## src/rtl/pipe_ctrl_pkg.sv

```systemverilog
// Shared definitions for the pipeline controller: register/address widths,
// writeback-select encoding, the zero register and the controller FSM states.
package pipe_ctrl_pkg;

   localparam int REG_ADDR_WIDTH  = 5;
   localparam int INST_ADDR_WIDTH = 32;
   localparam int WB_SEL_WIDTH    = 2;

   localparam logic [WB_SEL_WIDTH-1:0]   WB_MEM   = 2'd1;
   localparam logic [REG_ADDR_WIDTH-1:0] ZERO_REG = '0;

   typedef enum logic [1:0] {
      PCTL_RUN      = 2'd0,
      PCTL_FLUSH    = 2'd1,
      PCTL_WAIT_MEM = 2'd2
   } pctl_state_e;

   // True when an enabled source register is the pending load destination.
   function automatic logic rs_hazard(input logic                      ren,
                                      input logic [REG_ADDR_WIDTH-1:0] rs,
                                      input logic [REG_ADDR_WIDTH-1:0] rd);
      return ren && (rs == rd);
   endfunction

endpackage

```

## src/rtl/pipe_ctrl_perf.sv

```systemverilog
// Saturating event counter used for the optional pipeline performance counters.
// Only present when PIPE_CTRL_PERF_EN is defined.
`ifdef PIPE_CTRL_PERF_EN
module pipe_perf_cnt #(
   parameter int CNT_W = 32
) (
   input  logic             clk,
   input  logic             rst,
   input  logic             inc_i,
   output logic [CNT_W-1:0] cnt_o
);

   logic [CNT_W-1:0] cnt_q;
   logic [CNT_W-1:0] cnt_d;

   always_comb begin
      cnt_d = cnt_q;
      if (inc_i && (cnt_q != '1)) begin
         cnt_d = cnt_q + CNT_W'(1);
      end
   end

   always_ff @(posedge clk or posedge rst) begin
      if (rst) begin
         cnt_q <= '0;
      end else begin
         cnt_q <= cnt_d;
      end
   end

   assign cnt_o = cnt_q;

endmodule
`endif

```

## src/rtl/pipe_ctrl.sv

```systemverilog
// Pipeline hold/flush/redirect controller for the 4-stage core.
// Optional perf counters (stall_cnt_o, flush_cnt_o) are enabled by PIPE_CTRL_PERF_EN.
module pipe_ctrl
   import pipe_ctrl_pkg::*;
#(
   parameter int FLUSH_CYCLES = 2,
   parameter int MEM_TIMEOUT  = 255
`ifdef PIPE_CTRL_PERF_EN
   ,
   parameter int CNT_W        = 32
`endif
) (
   input  logic                       clk,
   input  logic                       rst,
   input  logic [REG_ADDR_WIDTH-1:0]  id_rs1_raddr,
   input  logic [REG_ADDR_WIDTH-1:0]  id_rs2_raddr,
   input  logic                       id_rs1_ren,
   input  logic                       id_rs2_ren,
   input  logic [REG_ADDR_WIDTH-1:0]  ex_rd_waddr,
   input  logic [WB_SEL_WIDTH-1:0]    ex_wb_sel,
   input  logic                       jump_en_i,
   input  logic [INST_ADDR_WIDTH-1:0] jump_addr_i,
   input  logic                       mem_busy_i,
   input  logic                       int_req_i,
   input  logic [INST_ADDR_WIDTH-1:0] int_addr_i,
   output logic                       hold_pc_o,
   output logic                       hold_if_o,
   output logic                       hold_id_o,
   output logic                       flush_if_o,
   output logic                       flush_id_o,
   output logic                       pc_we_o,
   output logic [INST_ADDR_WIDTH-1:0] pc_wdata_o,
   output logic                       int_ack_o,
   output logic                       timeout_o
`ifdef PIPE_CTRL_PERF_EN
   ,
   output logic [CNT_W-1:0]           stall_cnt_o,
   output logic [CNT_W-1:0]           flush_cnt_o
`endif
);

   localparam int FC_W = (FLUSH_CYCLES > 1) ? $clog2(FLUSH_CYCLES) : 1;
   localparam int WC_W = (MEM_TIMEOUT > 1) ? $clog2(MEM_TIMEOUT) : 1;

   pctl_state_e     state_q, state_d;
   logic [FC_W-1:0] flush_cnt_q, flush_cnt_d;
   logic [WC_W-1:0] wait_cnt_q, wait_cnt_d;
   logic            mem_blocked_q, mem_blocked_d;
   logic            load_use;
   logic            mem_busy_eff;
   logic            redirect;

   assign load_use = (ex_wb_sel == WB_MEM) && (ex_rd_waddr != ZERO_REG) &&
                     (rs_hazard(id_rs1_ren, id_rs1_raddr, ex_rd_waddr) ||
                      rs_hazard(id_rs2_ren, id_rs2_raddr, ex_rd_waddr));

   // After a timeout the same busy episode must not start a new wait.
   assign mem_busy_eff = mem_busy_i && !mem_blocked_q;

   always_comb begin
      state_d       = state_q;
      flush_cnt_d   = flush_cnt_q;
      wait_cnt_d    = wait_cnt_q;
      mem_blocked_d = mem_blocked_q && mem_busy_i;
      redirect      = 1'b0;
      hold_pc_o     = 1'b0;
      hold_if_o     = 1'b0;
      hold_id_o     = 1'b0;
      flush_if_o    = 1'b0;
      flush_id_o    = 1'b0;
      pc_we_o       = 1'b0;
      pc_wdata_o    = '0;
      int_ack_o     = 1'b0;
      timeout_o     = 1'b0;
      if (!rst) begin
         unique case (state_q)
            PCTL_RUN: begin
               if (int_req_i && !mem_busy_eff) begin
                  redirect   = 1'b1;
                  pc_wdata_o = int_addr_i;
                  int_ack_o  = 1'b1;
               end else if (mem_busy_eff) begin
                  hold_pc_o  = 1'b1;
                  hold_if_o  = 1'b1;
                  hold_id_o  = 1'b1;
                  state_d    = PCTL_WAIT_MEM;
                  wait_cnt_d = WC_W'(1);
               end else if (jump_en_i) begin
                  redirect   = 1'b1;
                  pc_wdata_o = jump_addr_i;
               end else if (load_use) begin
                  hold_pc_o  = 1'b1;
                  hold_if_o  = 1'b1;
                  flush_id_o = 1'b1;
               end
               if (redirect) begin
                  pc_we_o    = 1'b1;
                  flush_if_o = 1'b1;
                  flush_id_o = 1'b1;
                  if (FLUSH_CYCLES > 1) begin
                     state_d     = PCTL_FLUSH;
                     flush_cnt_d = FC_W'(FLUSH_CYCLES - 1);
                  end
               end
            end
            PCTL_FLUSH: begin
               flush_id_o = 1'b1;
               if (flush_cnt_q <= FC_W'(1)) begin
                  state_d     = PCTL_RUN;
                  flush_cnt_d = '0;
               end else begin
                  flush_cnt_d = flush_cnt_q - FC_W'(1);
               end
            end
            PCTL_WAIT_MEM: begin
               if (!mem_busy_i) begin
                  state_d    = PCTL_RUN;
                  wait_cnt_d = '0;
               end else if (wait_cnt_q == WC_W'(MEM_TIMEOUT - 1)) begin
                  timeout_o     = 1'b1;
                  state_d       = PCTL_RUN;
                  wait_cnt_d    = '0;
                  mem_blocked_d = 1'b1;
               end else begin
                  hold_pc_o  = 1'b1;
                  hold_if_o  = 1'b1;
                  hold_id_o  = 1'b1;
                  wait_cnt_d = wait_cnt_q + WC_W'(1);
               end
            end
            default: state_d = PCTL_RUN;
         endcase
      end
   end

   always_ff @(posedge clk or posedge rst) begin
      if (rst) begin
         state_q       <= PCTL_RUN;
         flush_cnt_q   <= '0;
         wait_cnt_q    <= '0;
         mem_blocked_q <= 1'b0;
      end else begin
         state_q       <= state_d;
         flush_cnt_q   <= flush_cnt_d;
         wait_cnt_q    <= wait_cnt_d;
         mem_blocked_q <= mem_blocked_d;
      end
   end

`ifdef PIPE_CTRL_PERF_EN
   pipe_perf_cnt #(.CNT_W(CNT_W)) u_stall_cnt (
      .clk   (clk),
      .rst   (rst),
      .inc_i (hold_pc_o | hold_if_o | hold_id_o),
      .cnt_o (stall_cnt_o)
   );

   pipe_perf_cnt #(.CNT_W(CNT_W)) u_flush_cnt (
      .clk   (clk),
      .rst   (rst),
      .inc_i (pc_we_o),
      .cnt_o (flush_cnt_o)
   );
`endif

endmodule

```

## config.mk

```make
export PLATFORM = ihp-sg13g2
export DESIGN_NAME = pipe_ctrl
export DESIGN_NICKNAME = d
export VERILOG_FILES = /design/src/rtl/pipe_ctrl_pkg.sv /design/src/rtl/pipe_ctrl_perf.sv /design/src/rtl/pipe_ctrl.sv
export SDC_FILE = /design/constraint.sdc
export NUM_CORES = 1
export LEC_CHECK = 0
export BUFFER_PORTS_ARGS = -buffer_cell sg13g2_buf_2
export CAP_MARGIN = 20
export CORE_MARGIN = 17
export CORE_UTILIZATION = 39
export CTS_CLUSTER_DIAMETER = 120
export DETAILED_ROUTE_END_ITERATION = 8
export PLACE_DENSITY = 0.89
export RECOVER_POWER = 50
export SETUP_SLACK_MARGIN = 0.2
export SYNTH_ARGS = -nofsm -noshare
export SYNTH_HDL_FRONTEND = slang
export SYNTH_HIERARCHICAL = 1
export SYNTH_SLANG_ARGS = --single-unit
```

## constraint.sdc

```tcl
create_clock -name clk -period 1.8 [get_ports clk]
set_input_delay 0.09 -clock clk [delete_from_list [all_inputs] [get_ports clk]]
set_output_delay 0.09 -clock clk [all_outputs]
set_load 0.1 [all_outputs]
```

==> run summary, run 1 <==
outcome: completed
# diodes: 0
share of post-route cells with drive strength above 1: 41.9%
Die Wd: 111 um
post-detail-place hpwl: 6760 um
post-DR vias/cell: 5.17
Layout Skew: 0.000316 ns
critical path cell sequence: nand2b_1 > nand2_2 > nor2_1 > nand2_2 > buf_2 > buf_2 > o21ai_1 > buf_8
CP startpoint: mem_blocked_q
Post-DRT Antenna Nets: 0
Req. time, crit path: 1.71 ns
RSZ-0062 raised after global routing: true
Post-Syn Area: 2300 sq um
reg2reg setup slack: 0.64 ns
max-fanout violation count: 0
vias in the first global route: 1670
maxcap violations: 0
count leader, synth: inv_1
sequential-to-total area share from yosys stat: 23.4%
CTS H-tree lvls: 1
Post-Syn Instances: 205
family with the most delay on the worst path: simple AND/OR/NAND/NOR gates
Comb pwr share: 45.1%
Crit path largest cell delay: 0.22 ns
PortBufs: 127
Max Slew Vio Count: 0
Syn Area/Cell: 11.2 sq um
Clock Pin Slew Worst Setup and Hold Paths: 0.04 ns
setup TNS: 0 ns
total CTS buffers: 3
final worst path period need: 1.57 ns
Reg area: 539 sq um
Buf/Inv on CP: 3
Metal3 Wirelength: 3840 um
element type at the critical path start: register
Synth top area share: 23.4%
Initial Util: 41.9%
clock share of power: 12.0%
Worst-Margin Slew: 0.428 ns
worst skew pair latency: 0.17 ns
internal power: 0.000603 W
RR Startpoint: wait_cnt_q[4]
commonest cells in the netlist: inv_1 (40), o21ai_1 (37), nand2_1 (27)
Hold Path Class: in2reg
Worst slew margin: 82.9%
switching share of power: 38.2%
GPL Wtd Cong: 0.562
Yosys warnings: 3
top-level I/O count: 128
crit-path max FO: 8
vias: 1777
DP Worst Slack: 0.367 ns
Core Rows: 19
crit end category: output pin
Crit-path slowest cell: dfrbpq_1
worst vdd rail ir drop: 1.99 mV
worst setup margin: 0.231 ns
DRT Pass-1 Iters: 4
main flop type after synthesis: dfrbpq_1
TritonCTS clock tree: done
Reg power frac: 42.9%
Final Cycle Share: 87.2%
Net Sw Power: 0.000373 W
worst path arrival time: 1.48 ns
Power Density: 260 nW/um^2
Mapped Nets: 293
Post-route DRC: 0
WL final: 8280 um
Sink Count: 11
area of the multi-input gates: 1430 sq um
Synth area leader: dfrbpq_1
WL/cell: 24.1 um
synth unique cells: 29
Setup CP Type: reg2out
Syn-to-layout area delta: 63.1%
Hold Fails Final Rpt: 0
top post-synthesis cells by area: dfrbpq_1 (23%), o21ai_1 (15%), inv_1 (9.5%), xor2_1 (8.8%), nand2_1 (8.5%)
leakage power: 142 nW
Hold Path Origin: mem_busy_i
buffer depth of the longest clock path: 2
final net count: 433
Yosys reg bits: 11
Final setup viols: 0
fill cell count: 273
die height: 111 um
GRT Overall Usage: 8.40%
Fmax: 0.637 GHz
Metal4 WL post-DR: 165 um
first-pass GRT wire length: 11600 um
initial antenna violation count: 0
Core ar.: 5480 sq um
Die Area: 12300 sq um
Root Buffer: buf_4
GR Overflow Total: 0
Metal2 WL: 4280 um
DRT iter0 DRCs: 155
# Taps: 0
largest net degree at the start of global routing: 9
[layer usage]
| layer | up-vias | global-route usage (%) | part of all wire [%] |
|---|---|---|---|
| Metal1 | 934 | - | - |
| Metal5 | - | 0 | 0 |
| Metal4 | 0 | 0 | 2.0 |
| Metal2 | 810 | 20.6 | 52 |
| Metal3 | 33 | 13.8 | 46 |
[cells by family (layout without fill, tap and decap cells)]
family	count (synthesis)	count (layout)	synth area share [%]
XOR/XNOR	16	16	10.1
AND/OR/NAND/NOR	82	82	32.4
buffers and inverters	48	187	14.1
AO/OA/AOI/OAI	48	48	20.0
flip-flops	11	11	23.4
[timing repair]
item | CTS | global route
pin swaps | 0 | 2
hold buffers | 0 | 0
endpoints found under the setup margin | 14 | 27
setup buffers | 0 | 4
gates resized for setup | 12 | 29
[state kept, by name, indices dropped and copies added, names as in the netlist]
register and flops:
wait_cnt_q 8, mem_blocked_q 1, state_q 2
[cells in the final DEF, fill, tap and decap left out, drive strengths merged]
master  instances
or2             2
nand2b          2
a21o            3
nor3            2
a221oi          1
nand4           1
nor2           11
nand3           6
xor2           14
nor4            5
o21ai          37
xnor2           2
a21oi           6
or3             1
and2            4
a22oi           1
nor2b           5
nand2          41
inv            41
or4             1
and3            1
dfrbpq         11
buf           146
[worst register-to-register path: cells and delay by family, from the launching register on]
family / cells / stage delay, ns
AO/OA/AOI/OAI: 1 / 0.26
flip-flops: 1 / 0.22
AND/OR/NAND/NOR: 4 / 0.55
[final cells by class]
cell class | instances | share of cell area (%)
timing repair buffer | 143 | 40.3
multi-input combinational | 146 | 38.2
sequential | 11 | 14.4
inverter | 40 | 5.81
clock buffer | 3 | 1.16
clock inverter | 1 | 0.145
[final timing paths]
path,cells past startpoint,endpoint
worst max-delay path,8,pc_wdata_o[4]
worst min-delay path,2,mem_blocked_q
worst max register to register,5,wait_cnt_q[1]
worst min register to register,2,wait_cnt_q[6]
max in group asynchronous,3,wait_cnt_q[6]
min in group asynchronous,2,mem_blocked_q
[power by group through the flow]
stage / registers [W] / clock network [W] / logic (W)
2_1_floorplan: 0.000415 / 0 / 0.000286
3_3_place_gp: 0.000421 / 0 / 0.000401
3_5_place_dp: 0.000423 / 0 / 0.000410
4_1_cts: 0.000418 / 0.000119 / 0.000416
5_1_grt: 0.000424 / 0.000129 / 0.000466
6_report: 0.000419 / 0.000117 / 0.000440
[through the flow]
stage	std cells	hold WS (ns)	utilization [%]	cell area [sq um]	total power [W]
final	344	0.0978	68.4	3750	0.000976
after global routing	344	0.0910	68.4	3750	0.00102
after CTS	340	0.0993	64.6	3540	0.000954
after detailed placement	336	0.282	62.7	3440	0.000832
after global placement	336	0.272	62.7	3440	0.000822
after floorplan	205	0.180	-	2310	0.000700
Power figures use the tool's default switching activity.
==> run 2: changes to the inputs <==
==> constraint.sdc (replaced) <==
create_clock -name clk -period 1.8 [get_ports clk]
set_input_delay 0.09 -clock clk [delete_from_list [all_inputs] [get_ports clk]]
set_output_delay 0.09 -clock clk [all_outputs]
set_load 0.05 [all_outputs]
==> run 2 against run 1 <==
Compared with the run above:
- worst setup slack gained 0.040 ns
- core utilization shrank 4.5 points
- worst hold slack got worse by 0.0039 ns
- final area down 6.6%
- sequential power about the same
- critical path type unchanged
- first-iteration DRC count down 54%
- routed wire length decreased by 6.2%
- sequential share of layout area increased by 1.0 points
- combinational power down 26%
==> run summary, run 2 (synthesized netlist as in run 1, its figures left out) <==
outcome: completed
Crit-path slowest cell: dfrbpq_1
top-level I/O count: 128 (unchanged)
Metal2 WL: 4360 um (+2.0%)
post-route cell area: 3500 sq um (-6.6%)
Sink Count: 11 (unchanged)
crit-path max FO: 8 (unchanged)
Crit path largest cell delay: 0.22 ns (about the same)
# diodes: 0 (unchanged)
commonest non-fill, non-tap cell in the layout: buf_2
Fmax: 0.654 GHz (+2.6%)
Die Area: 12300 sq um (unchanged)
GRT Overall Usage: 7.96% (-0.44 points)
RR Startpoint: wait_cnt_q[4]
Reg2Reg Depth: 5 (unchanged)
crit end category: output pin
Setup CP Type: reg2out
total CTS buffers: 3 (unchanged)
worst path arrival time: 1.44 ns (-0.04 ns)
DRT iter0 DRCs: 72 (-54%)
RSZ-0062 raised after global routing: false
Core Rows: 19 (unchanged)
Levels on crit path: 8 (unchanged)
Syn-to-layout area delta: 52.3%
Post-route DRC: 0 (unchanged)
final worst path period need: 1.53 ns (-0.0403 ns)
largest net degree at the start of global routing: 9 (unchanged)
WL final: 7760 um (-6.2%)
element type at the critical path start: register
Hold Path Class: in2reg
final net count: 433 (unchanged)
Net Sw Power: 0.000278 W (-25%)
CTS H-tree lvls: 1 (unchanged)
buffer depth of the longest clock path: 2 (unchanged)
Final setup viols: 0 (unchanged)
Hold Fails Final Rpt: 0 (unchanged)
reg2reg end: wait_cnt_q[7]
setup TNS: 0 ns (unchanged)
CP endpoint: pc_wdata_o[25]
Reg power frac: 48.9% (+6.0 points)
Layout Skew: 0.00426 ns (+0.00394 ns)
# Taps: 0 (unchanged)
internal power: 0.000579 W (-4.0%)
leakage power: 142 nW (-0.12%)
first-pass GRT wire length: 11000 um (-5.6%)
max reg flops: 8 (unchanged)
most flop-heavy register: wait_cnt_q
TritonCTS clock tree: done
worst skew pair latency: 0.17 ns (about the same)
Metal3 Wirelength: 3290 um (-14%)
vias in the first global route: 1608 (-3.7%)
Final Cycle Share: 84.9% (-2.2 points)
GR Overflow Total: 0 (unchanged)
vias: 1696 (-4.6%)
max-fanout violation count: 0 (unchanged)
CP startpoint: mem_blocked_q
PortBufs: 127 (unchanged)
DRT Pass-1 Iters: 4 (unchanged)
worst vdd rail ir drop: 1.75 mV (-12%)
die height: 111 um (unchanged)
Clock Pin Slew Worst Setup and Hold Paths: 0.04 ns (about the same)
Root Buffer: buf_4
share of post-route cells with drive strength above 1: 40.1% (-1.7 points)
cts hold-fix bufs: 0 (unchanged)
Comb pwr share: 37.8% (-7.3 points)
maxcap violations: 0 (unchanged)
commonest non-fill, non-tap cells in the layout: buf_2 (115), inv_1 (41), o21ai_1 (37)
Req. time, crit path: 1.71 ns (about the same)
family with the most delay on the worst path: buffers and inverters
Metal4 WL post-DR: 113 um (-32%)
Worst slew margin: 87.7% (+4.8 points)
Core ar.: 5480 sq um (unchanged)
switching share of power: 32.4% (-5.8 points)
critical path cell sequence: nand2b_1 > nand2_2 > nor2_1 > nand2_2 > buf_1 > buf_1 > o21ai_1 > buf_4
Initial Util: 41.9% (unchanged)
GPL Wtd Cong: 0.561 (-0.25%)
Die Wd: 111 um (unchanged)
placed cell areas: 3440 sq um (about the same)
reg2reg setup slack: 0.64 ns (about the same)
Max Slew Vio Count: 0 (unchanged)
post-detail-place hpwl: 6970 um (+3.1%)
initial antenna violation count: 0 (unchanged)
Post-DRT Antenna Nets: 0 (unchanged)
Worst-Margin Slew: 0.308 ns (-0.121 ns)
clock share of power: 13.2% (+1.2 points)
post-DR vias/cell: 4.93 (-4.6%)
WL/cell: 22.6 um (-6.2%)
Power Density: 245 nW/um^2 (-6.0%)
registers with the most flip-flops: wait_cnt_q: 8 flops, state_q: 2 flops, mem_blocked_q: 1 flops
Buf/Inv on CP: 3 (unchanged)
-- run 2: cell types whose count changed in the layout (fill, tap and decap cells not counted) --
cell	delta
a21o_1	+1
nor2b_2	-1
a21o_2	-1
buf_8	-15
nor2b_1	+1
buf_4	-3
buf_2	+14
buf_1	+4
-- run 2: repair_timing --
item | 4_1_cts | 5_1_grt
setup buffers | 0 | 3
gates resized for setup | 0 | 5
endpoints found under the setup margin | 0 | 15
-- run 2: through the flow --
stage | setup WS [ns] | util (%) | instances | power (W) | hold slack (ns)
5_1_grt | 0.162 | 63.9 | 344 | 0.000900 | 0.0877
4_1_cts | 0.204 | 63.6 | 341 | 0.000862 | 0.0958
6_report | 0.271 | 63.9 | 344 | 0.000858 | 0.0938
2_1_floorplan | 0.259 | - | 205 | 0.000617 | 0.180
3_5_place_dp | 0.400 | 62.7 | 337 | 0.000749 | 0.278
3_3_place_gp | 0.505 | 62.7 | 337 | 0.000739 | 0.272
-- run 2: worst min path at each step --
stage               start             to  slack (ns)  depth (start not counted)
6_report       mem_busy_i  mem_blocked_q        0.09                          2
3_5_place_dp   mem_busy_i  mem_blocked_q        0.28                          2
3_3_place_gp   mem_busy_i  mem_blocked_q        0.27                          2
4_1_cts        mem_busy_i  mem_blocked_q         0.1                          2
2_1_floorplan  mem_busy_i  mem_blocked_q        0.18                          1
5_1_grt        mem_busy_i  mem_blocked_q        0.09                          2
-- run 2: cell type report --
type                            count  area, sq um
Inverter                           40          218
Clock inverter                      1         5.44
Timing Repair Buffer              143         1270
Sequential cell                    11          539
Multi-Input combinational cell    146         1430
Clock buffer                        3         43.5
Fill cell                         319         1980
-- run 2: worst register-to-register path, stage by stage, from the launching register on --
cell and delay, ns:
dfrbpq_1 0.22, nand3_1 0.12, nor4_1 0.21, nor2_1 0.11, a21oi_1 0.28, nor2_1 0.10
-- run 2: power by group through the flow --
stage                     Combinational, W  Clock (W)  Sequential, W
final                             0.000325   0.000114       0.000420
after global routing              0.000350   0.000124       0.000426
after CTS                         0.000326   0.000117       0.000420
after detailed placement          0.000325          0       0.000424
after global placement            0.000317          0       0.000422
after floorplan                   0.000202          0       0.000415
-- run 2: routing by layer --
layer	vias to the layer above	GRT usage, %	share of wire [%]
Metal1	935	-	-
Metal2	739	20.8	56
Metal3	22	12.2	42
Metal4	0	0	1.5
Metal5	-	0	0
==> run 3: changes to the inputs <==
- clock period: 1.8 -> 1.6 ns (I/O delays scaled with it)
==> run 3 against run 2 <==
Compared with the run above:
- combinational power is 15% higher
- sequential share of layout area down 0.32 points
- clock skew decreased by 0.0038 ns
- worst hold slack got worse by 0.0082 ns
- sequential power increased by 12%
- core utilization grew 1.6 points
- worst setup slack got worse by 0.046 ns
- critical endpoint is now pc_wdata_o[19]
==> run summary, run 3 (synthesized netlist as in run 1, its figures left out) <==
commonest non-fill, non-tap cells in the layout: buf_2 (111), inv_1 (41), o21ai_1 (37)
Crit path largest cell delay: 0.22 ns (about the same)
maxcap violations: 0 (unchanged)
reg2reg end: wait_cnt_q[5]
max reg flops: 8 (unchanged)
Post-DRT Antenna Nets: 0 (unchanged)
first-pass GRT wire length: 10700 um (-2.4%)
Core ar.: 5480 sq um (unchanged)
Fmax: 0.727 GHz
DRT Pass-1 Iters: 4 (unchanged)
Setup CP Type: reg2out
most flop-heavy register: wait_cnt_q
RSZ-0062 raised after global routing: true
die height: 111 um (unchanged)
Metal4 WL post-DR: 104 um (-8.0%)
Finished Layout Cells: 344 (unchanged)
Hold Path Origin: mem_busy_i
post-DR vias/cell: 4.75 (-3.6%)
worst vdd rail ir drop: 3.61 mV (+110%)
Final Cycle Share: 85.9%
WL/cell: 21.4 um (-5.0%)
WL final: 7370 um (-5.0%)
placed cell count: 334 (-0.89%)
outcome: completed
total CTS buffers: 3 (unchanged)
registers with the most flip-flops: wait_cnt_q: 8 flops, state_q: 2 flops, mem_blocked_q: 1 flops
# Taps: 0 (unchanged)
crit end category: output pin
Worst slew margin: 87.7% (about the same)
worst path arrival time: 1.29 ns (-0.15 ns)
critical path cell sequence: nand2b_1 > nand2_2 > nor4_2 > buf_2 > buf_4 > nand2_1 > o21ai_1 > buf_1
element type at the critical path start: register
PortBufs: 127 (unchanged)
Metal2 WL: 3750 um (-14%)
buffer depth of the longest clock path: 2 (unchanged)
Post-route DRC: 0 (unchanged)
Power Density: 272 nW/um^2 (+11%)
max-fanout violation count: 0 (unchanged)
Metal3 Wirelength: 3510 um (+6.9%)
largest net degree at the start of global routing: 9 (unchanged)
Crit-path slowest cell: buf_1
# diodes: 0 (unchanged)
utilization after layout: 65.4% (+1.6 points)
TritonCTS clock tree: done
GR Overflow Total: 0 (unchanged)
commonest non-fill, non-tap cell in the layout: buf_2
Final setup viols: 0 (unchanged)
Hold Fails Final Rpt: 0 (unchanged)
Die Area: 12300 sq um (unchanged)
Die Wd: 111 um (unchanged)
hold path endpoint: mem_blocked_q
post-detail-place hpwl: 6530 um (-6.3%)
Reg2Reg Depth: 5 (unchanged)
setup TNS: 0 ns (unchanged)
Req. time, crit path: 1.52 ns (-0.19 ns)
Layout Skew: 0.000492 ns (-0.00377 ns)
Worst-Margin Slew: 0.307 ns (-0.000489 ns)
Clock Pin Slew Worst Setup and Hold Paths: 0.04 ns (about the same)
Syn-to-layout area delta: 56.0%
vias in the first global route: 1608 (unchanged)
leakage power: 141 nW (-0.50%)
CTS H-tree lvls: 1 (unchanged)
reg2reg setup slack: 0.43 ns (-0.21 ns)
initial antenna violation count: 0 (unchanged)
DRT iter0 DRCs: 79 (+9.7%)
GRT Overall Usage: 7.83% (-0.13 points)
Initial Util: 41.9% (unchanged)
Hold Crit Depth: 2 (unchanged)
share of post-route cells with drive strength above 1: 43.0% (+2.9 points)
final worst path period need: 1.37 ns
crit-path max FO: 8 (unchanged)
final net count: 433 (unchanged)
Root Buffer: buf_4
top-level I/O count: 128 (unchanged)
Core Rows: 19 (unchanged)
CP startpoint: mem_blocked_q
Sink Count: 11 (unchanged)
Max Slew Vio Count: 0 (unchanged)
worst skew pair latency: 0.17 ns (about the same)
Hold Path Class: in2reg
vias: 1635 (-3.6%)
RR Startpoint: wait_cnt_q[4]
GPL Wtd Cong: 0.572 (+1.9%)
run 3: cell count changes in the layout (fill, tap and decap cells not counted):
cell	previous run	this run
buf_4	6	18
buf_1	25	17
buf_2	115	111
dfrbpq_1	11	10
dfrbpq_2	0	1
nor2b_1	5	4
nor2b_2	0	1
run 3: worst max path at each step:
stage / slack [ns] / endpoint
global placement: 0.36 / pc_wdata_o[18]
global route: 0.12 / pc_wdata_o[19]
floorplan: 0.24 / hold_pc_o
finish: 0.23 / pc_wdata_o[19]
detailed placement: 0.32 / pc_wdata_o[16]
CTS: 0.21 / pc_wdata_o[29]
run 3: layer usage:
metal	vias to the layer above	track usage (%)	share of wire [%]
Metal5	-	0	0
Metal3	12	13.4	48
Metal2	692	18.6	51
Metal1	931	-	-
Metal4	0	0	1.4
run 3: where the power goes:
part           internal (W)  switching, W  total [W]
clock             0.0000708     0.0000594   0.000130
combinational      0.000153      0.000220   0.000374
sequential         0.000436     0.0000358   0.000471
total              0.000660      0.000315   0.000975
run 3: area by class of cell:
| type | count | area, sq um |
|---|---|---|
| flip-flops and latches | 11 | 541 |
| fillers | 303 | 1890 |
| inverters | 40 | 218 |
| clock inverters | 1 | 5.44 |
| clock buffers | 3 | 43.5 |
| multi-input cells | 146 | 1430 |
| repair buffers | 143 | 1350 |
run 3: critical path: cells and delay by family (launching register included):
family                 cells  cell delay [ns]
AO/OA/AOI/OAI              1             0.04
buffers and inverters      3             0.48
flip-flops                 1             0.21
AND/OR/NAND/NOR            4             0.39
run 3: per-stage QoR:
| step | hold WS, ns | setup slack (ns) | instance area, sq um | total power (W) |
|---|---|---|---|---|
| floorplan | 0.170 | 0.243 | 2300 | 0.000694 |
| global placement | 0.263 | 0.364 | 3420 | 0.000830 |
| detailed placement | 0.269 | 0.315 | 3420 | 0.000840 |
| CTS | 0.0870 | 0.211 | 3490 | 0.000972 |
| global route | 0.0835 | 0.121 | 3590 | 0.00103 |
| finish | 0.0856 | 0.225 | 3590 | 0.000975 |
run 3: what timing repair did:
item | CTS | global route
setup endpoints to repair | 27 | 31
pin swaps | 1 | 1
cloned | 0 | 0
hold buffers | 0 | 0
gates resized for setup | 3 | 20
setup buffers | 1 | 5
